### src/rtl/i2s_tx_serializer_if.sv
// Sample-pair handshake between the equalizer datapath and the I2S transmitter.
interface i2s_tx_serializer_if #(
    parameter int SAMPLE_W = 16
);
    logic signed [SAMPLE_W-1:0] lft_in;
    logic signed [SAMPLE_W-1:0] rht_in;
    logic                       in_vld;
    logic                       in_rdy;

    modport master (
        output lft_in,
        output rht_in,
        output in_vld,
        input  in_rdy
    );

    modport slave (
        input  lft_in,
        input  rht_in,
        input  in_vld,
        output in_rdy
    );
endinterface

### src/rtl/i2s_tx_serializer.sv
// I2S transmitter: derives MCLK/SCLK/LRCLK from a free-running 10-bit counter
// and shifts one left/right pair per 1024-clock frame MSB-first onto SDin,
// left-justified in 24-bit slots with the I2S one-bit delay.
module i2s_tx_serializer #(
    parameter int SAMPLE_W = 16,
    parameter int SLOT_W   = 24
) (
    input  logic                  clk,
    input  logic                  rst,
    i2s_tx_serializer_if.slave    s_if,
    output logic                  MCLK,
    output logic                  SCLK,
    output logic                  LRCLK,
    output logic                  SDin,
    output logic                  frm_strt,
    output logic                  underrun
);
    localparam int PAD_W = SLOT_W - SAMPLE_W;

    logic [9:0]                 cnt;
    logic [9:0]                 cnt_nxt;
    logic                       frame_load;
    logic                       buf_full;
    logic signed [SAMPLE_W-1:0] buf_lft;
    logic signed [SAMPLE_W-1:0] buf_rht;
    logic signed [SLOT_W-1:0]   lft_sr;
    logic signed [SLOT_W-1:0]   rht_sr;
    logic                       sd;

    // Bit presented in a given slot: slot 0 is the I2S delay bit, slots
    // 1..SLOT_W carry the word MSB first, anything after that is zero.
    function automatic logic slot_bit(input logic signed [SLOT_W-1:0] word,
                                      input logic [4:0] slot);
        logic              bit_val;
        logic [SLOT_W-1:0] sh;
        bit_val = 1'b0;
        sh      = '0;
        if (slot != 5'd0 && int'(slot) <= SLOT_W) begin
            sh      = word >> (SLOT_W - int'(slot));
            bit_val = sh[0];
        end
        return bit_val;
    endfunction

    assign cnt_nxt     = cnt + 10'd1;
    assign frame_load  = (cnt == 10'h3FF);
    assign MCLK        = cnt[1];
    assign SCLK        = cnt[3];
    assign LRCLK       = cnt[9];
    assign SDin        = sd;
    assign s_if.in_rdy = ~buf_full;

    // Free-running frame timing counter.
    always_ff @(posedge clk) begin
        if (rst) begin
            cnt <= '0;
        end else begin
            cnt <= cnt_nxt;
        end
    end

    // Holding buffer capture and frame load: buffered pair first, then a
    // same-cycle bypass, otherwise the shift registers keep the last pair
    // and are retransmitted as-is.
    always_ff @(posedge clk) begin
        if (rst) begin
            buf_full <= 1'b0;
            buf_lft  <= '0;
            buf_rht  <= '0;
            lft_sr   <= '0;
            rht_sr   <= '0;
            frm_strt <= 1'b0;
            underrun <= 1'b0;
        end else begin
            frm_strt <= 1'b0;
            underrun <= 1'b0;
            if (frame_load) begin
                if (buf_full) begin
                    lft_sr   <= {buf_lft, {PAD_W{1'b0}}};
                    rht_sr   <= {buf_rht, {PAD_W{1'b0}}};
                    buf_full <= 1'b0;
                    frm_strt <= 1'b1;
                end else if (s_if.in_vld) begin
                    lft_sr   <= {s_if.lft_in, {PAD_W{1'b0}}};
                    rht_sr   <= {s_if.rht_in, {PAD_W{1'b0}}};
                    frm_strt <= 1'b1;
                end else begin
                    underrun <= 1'b1;
                end
            end else if (s_if.in_vld && !buf_full) begin
                buf_lft  <= s_if.lft_in;
                buf_rht  <= s_if.rht_in;
                buf_full <= 1'b1;
            end
        end
    end

    // Serial data changes with the SCLK falling edge for the upcoming slot.
    always_ff @(posedge clk) begin
        if (rst) begin
            sd <= 1'b0;
        end else if (cnt[3:0] == 4'hF) begin
            sd <= slot_bit(cnt_nxt[9] ? rht_sr : lft_sr, cnt_nxt[8:4]);
        end
    end
endmodule

### src/flat_wrapper.sv
// flat-port wrapper written by rule: the top's interface ports become plain ports
module i2s_tx_serializer_flat 
#(
    parameter int SAMPLE_W = 16,
    parameter int SLOT_W   = 24
)
  (clk, rst, MCLK, SCLK, LRCLK, SDin, frm_strt, underrun, s_if_lft_in, s_if_rht_in, s_if_in_vld, s_if_in_rdy);
  i2s_tx_serializer_if #(.SAMPLE_W(SAMPLE_W)) s_if_i ();
  input  logic clk;
  input  logic rst;
  output logic MCLK;
  output logic SCLK;
  output logic LRCLK;
  output logic SDin;
  output logic frm_strt;
  output logic underrun;
  input wire logic [$bits(s_if_i.lft_in)-1:0] s_if_lft_in;
  input wire logic [$bits(s_if_i.rht_in)-1:0] s_if_rht_in;
  input wire logic [$bits(s_if_i.in_vld)-1:0] s_if_in_vld;
  output wire logic [$bits(s_if_i.in_rdy)-1:0] s_if_in_rdy;
  assign s_if_i.lft_in = s_if_lft_in;
  assign s_if_i.rht_in = s_if_rht_in;
  assign s_if_i.in_vld = s_if_in_vld;
  assign s_if_in_rdy = s_if_i.in_rdy;
  i2s_tx_serializer #(.SAMPLE_W(SAMPLE_W), .SLOT_W(SLOT_W)) u_core (.clk(clk), .rst(rst), .s_if(s_if_i), .MCLK(MCLK), .SCLK(SCLK), .LRCLK(LRCLK), .SDin(SDin), .frm_strt(frm_strt), .underrun(underrun));
endmodule
### config.mk
export PLATFORM = ihp-sg13g2
export DESIGN_NAME = i2s_tx_serializer_flat
export DESIGN_NICKNAME = d
export VERILOG_FILES = /design/src/rtl/i2s_tx_serializer_if.sv /design/src/rtl/i2s_tx_serializer.sv /design/src/flat_wrapper.sv
export SDC_FILE = /design/constraint.sdc
export NUM_CORES = 1
export LEC_CHECK = 0
export BUFFER_PORTS_ARGS = -buffer_cell sg13g2_buf_2
export CAP_MARGIN = 40
export CORE_MARGIN = 25
export CORE_UTILIZATION = 35
export DETAILED_ROUTE_END_ITERATION = 10
export PLACE_DENSITY = 0.62
export SLEW_MARGIN = 20
export SYNTH_ARGS = -nofsm -noshare
export SYNTH_HDL_FRONTEND = slang
export SYNTH_SLANG_ARGS = --single-unit
### constraint.sdc
create_clock -name clk -period 1.8 [get_ports clk]
set_clock_uncertainty 0.15 [all_clocks]
set_input_delay 0.36 -clock clk [delete_from_list [all_inputs] [get_ports clk]]
set_output_delay 0.36 -clock clk [all_outputs]
set_load 0.02 [all_outputs]
==> summary.md <==
| Metric | Value |
|---|---|
| Post-DP Area | `0.00839 sq mm` |
| CORE AREA | `0.0208 sq mm` |
| Clock Pin Slew Worst Setup and Hold Paths | `0.03 ns` |
| First DRT Iteration DRCs | `151` |
| Final Wtd Congestion | `0.481` |
| Detailed Routing Iterations Pass 1 | `4` |
| Detailed Place HPWL | `10400 microns` |
| Tmin final | `1.70 ns` |
| Die W | `196 microns` |
| Std cell rows | `38` |
| Wire per inst | `22.5 microns` |
| IO buf count | `41` |
| Post-synth top area share | `51.4%` |
| Syn Inst Count | `434` |
| Slew HR | `89.4%` |
| DRC violations left | `0` |
| Max clock buf depth | `2` |
| Starting Density | `35.7%` |
| Vias in the first global route | `3365` |
| Crit. End Element | `flip-flop` |
| Final Cell Area | `0.00919 sq mm` |
| Peak Freq | `588 MHz` |
| Sequential fraction of the synthesis area | `51.4%` |
| Max-fanout violation count | `1` |
| H-tree depth | `4` |
| Failing checks | `fanout limit` |
| Clock Power Share | `41.9%` |
| Final net count | `624` |
| CTS tree | `done` |
| Top post-synthesis cells by area | `dfrbpq_1 51%, nand2_1 13%, mux2_1 9.5%` |
| Total net switching power | `0.694 mW` |
| Yosys top cell by area | `dfrbpq_1` |
| ANT cells | `0` |
| TAP cells | `0` |
| CTS Buf Count | `17` |
| Leakage | `772 nW` |
| CP max FO | `6` |
| Routed Antenna Nets | `0` |
| CTS Root Cell | `buf_8` |
| Global-route wire length before repair | `21300 microns` |
| CP arrival | `1.73 ns` |
| Antenna violations before repair | `0` |
| Clk Latency, worst-skew pair | `0.30 ns` |
| Via count | `3189` |
| Worst Hold Class | `input pin to flip-flop` |
| Die area | `0.0383 sq mm` |
| Ys flop type | `dfrbpq_1` |
| Avg Inst Size Synth | `17.1 sq um` |
| Tcrit/Tclk final | `94.4%` |
| Flops & latches, synth | `78` |
| Startpoint types | `flip-flop` |
| Yosys warns | `1` |
| Largest net degree at the start of global routing | `17` |
| Peak supply drop | `8140 uV` |
| Most frequent cells after synthesis | `132 x nand2_1, 78 x dfrbpq_1, 67 x a21oi_1, 39 x mux2_1, 29 x buf_1` |
| Maxcap violations | `0` |
| Fin util | `44.1%` |
| Switching share of power | `15.3%` |
| Final setup violation count | `0` |
| Seq pwr share | `53.4%` |
| Syn-to-layout area delta | `23.6%` |
| Top-count cell post-synth | `nand2_1` |
| Internal | `3.83 mW` |
| Slew Limit Fails | `0` |
| CP required | `1.83 ns` |
| Synth cell types | `31` |
| Cell Pwr Density | `492 mW/mm^2` |
| Final Hold Fails | `0` |
| GRT Util Overall | `4.85%` |
| Via density | `5.41` |
| RSZ-0062 raised after global routing | `false` |
| # IOs | `42` |
| GRT overflow | `0` |
| Share of layout cells above drive strength 1 | `12.4%` |
| Wirelength, routed | `13200 microns` |
| Die extent in y | `196 microns` |
| Outcome | `finished with violations` |
| Gate power share | `4.7%` |
| Critical setup path kind | `flip-flop to flip-flop` |
| Synth Cell Area | `0.00744 sq mm` |
| CTS sink cnt | `78` |
| Slew @ Worst Pin | `0.265 ns` |
-- critical path, cell delays in order, from the launching register on --
cell      delay, ns
dfrbpq_1       0.21
and4_2         0.23
nand3_1        0.12
xor2_1         0.09
buf_2          0.11
buf_4          0.12
mux2_2         0.18
nor3_1         0.09
nor4_1         0.07
nor3_1         0.13
o21ai_1        0.08
-- per-layer routing --
layer | wire length, microns | up-vias | GRT usage, % | share of wire (%)
Metal4 | 341 | 0 | 0.103 | 2.6
Metal2 | 7200 | 1377 | 12.3 | 54
Metal1 | - | 1756 | - | -
Metal3 | 5690 | 56 | 7.53 | 43
Metal5 | 0 | - | 0 | 0
-- per-stage QoR --
stage / hold slack, ns / setup WS, ns / instances / power (mW) / setup TNS (ns)
after floorplan: 0.123 / 0.0240 / 511 / 2.57 / 0
after global placement: 0.137 / 0.0861 / 568 / 2.65 / 0
after detailed placement: 0.141 / -0.00860 / 568 / 2.65 / -0.00860
after CTS: 0.0588 / 0.0527 / 587 / 4.57 / 0
after global routing: 0.0648 / 0.000958 / 589 / 4.66 / 0
final: 0.0765 / 0.100 / 589 / 4.53 / 0
-- power groups by stage --
| stage | clock network, mW | registers, mW | logic, mW |
|---|---|---|---|
| 5_1_grt | 2.00 | 2.42 | 0.242 |
| 6_report | 1.90 | 2.41 | 0.214 |
| 3_5_place_dp | 0 | 2.44 | 0.214 |
| 4_1_cts | 1.94 | 2.41 | 0.215 |
| 3_3_place_gp | 0 | 2.43 | 0.212 |
| 2_1_floorplan | 0 | 2.43 | 0.137 |
-- state kept, by name, indices dropped and copies added, names as in the netlist --
name	flops
u_core.buf_rht	16
u_core.frm_strt	1
u_core.underrun	1
u_core.buf_lft	16
u_core.cnt	10
u_core.rht_sr	16
u_core.SDin	1
u_core.lft_sr	16
u_core.buf_full	1
-- cells by family after synthesis --
group                     count (synthesis)  share of synthesized area, %
AOI/OAI and AO/OA                        77                          9.56
xor gates and xnor gates                  9                          1.76
buffers and inverters                    41                          5.88
DFF                                      78                          51.4
muxes                                    45                          11.9
other                                     1                        0.0976
and+or+nand+nor                         183                          19.5
-- placed cells by master (no fill, tap or decap), drive strengths merged --
| cell | synthesis | routed |
|---|---|---|
| and3 | 2 | 2 |
| nor3 | 5 | 5 |
| a221oi | 1 | 1 |
| xor2 | 4 | 4 |
| tiehi | 1 | 78 |
| and4 | 3 | 3 |
| a21o | 1 | 1 |
| o21ai | 6 | 6 |
| xnor2 | 5 | 5 |
| a22oi | 2 | 2 |
| buf | 37 | 113 |
| dfrbpq | 78 | 78 |
| inv | 4 | 6 |
| or2 | 1 | 1 |
| nor2 | 19 | 19 |
| mux2 | 42 | 42 |
| nand4 | 3 | 3 |
| a21oi | 67 | 67 |
| nand3 | 6 | 6 |
| mux4 | 3 | 3 |
| nand2b | 3 | 3 |
| nor4 | 3 | 3 |
| nand2 | 132 | 132 |
| and2 | 1 | 1 |
| nand3b | 5 | 5 |
-- final timing paths --
path                                        start                end  slack [ns]  cells after the start
worst max-delay path                u_core.cnt[2]        u_core.SDin        0.10                     10
worst max register to register      u_core.cnt[2]        u_core.SDin        0.10                     10
worst min-delay path                  s_if_in_vld    u_core.underrun        0.08                      2
worst min register to register  u_core.buf_lft[6]  u_core.buf_lft[6]        0.15                      2
-- area by class of cell --
class | count | area [sq um]
multi-input cells | 314 | 3170
tie cells | 78 | 566
clock inverters | 2 | 10.9
repair buffers | 96 | 847
clock buffers | 17 | 749
fillers | 1266 | 11600
flip-flops and latches | 78 | 3820
inverters | 4 | 21.8
-- what timing repair did --
item | CTS | global route
hold buffers | 0 | 0
setup buffers | 0 | 2
pin swaps | 0 | 0
setup endpoints to repair | 1 | 1
gates resized for setup | 2 | 4
Power figures use the tool's default switching activity.
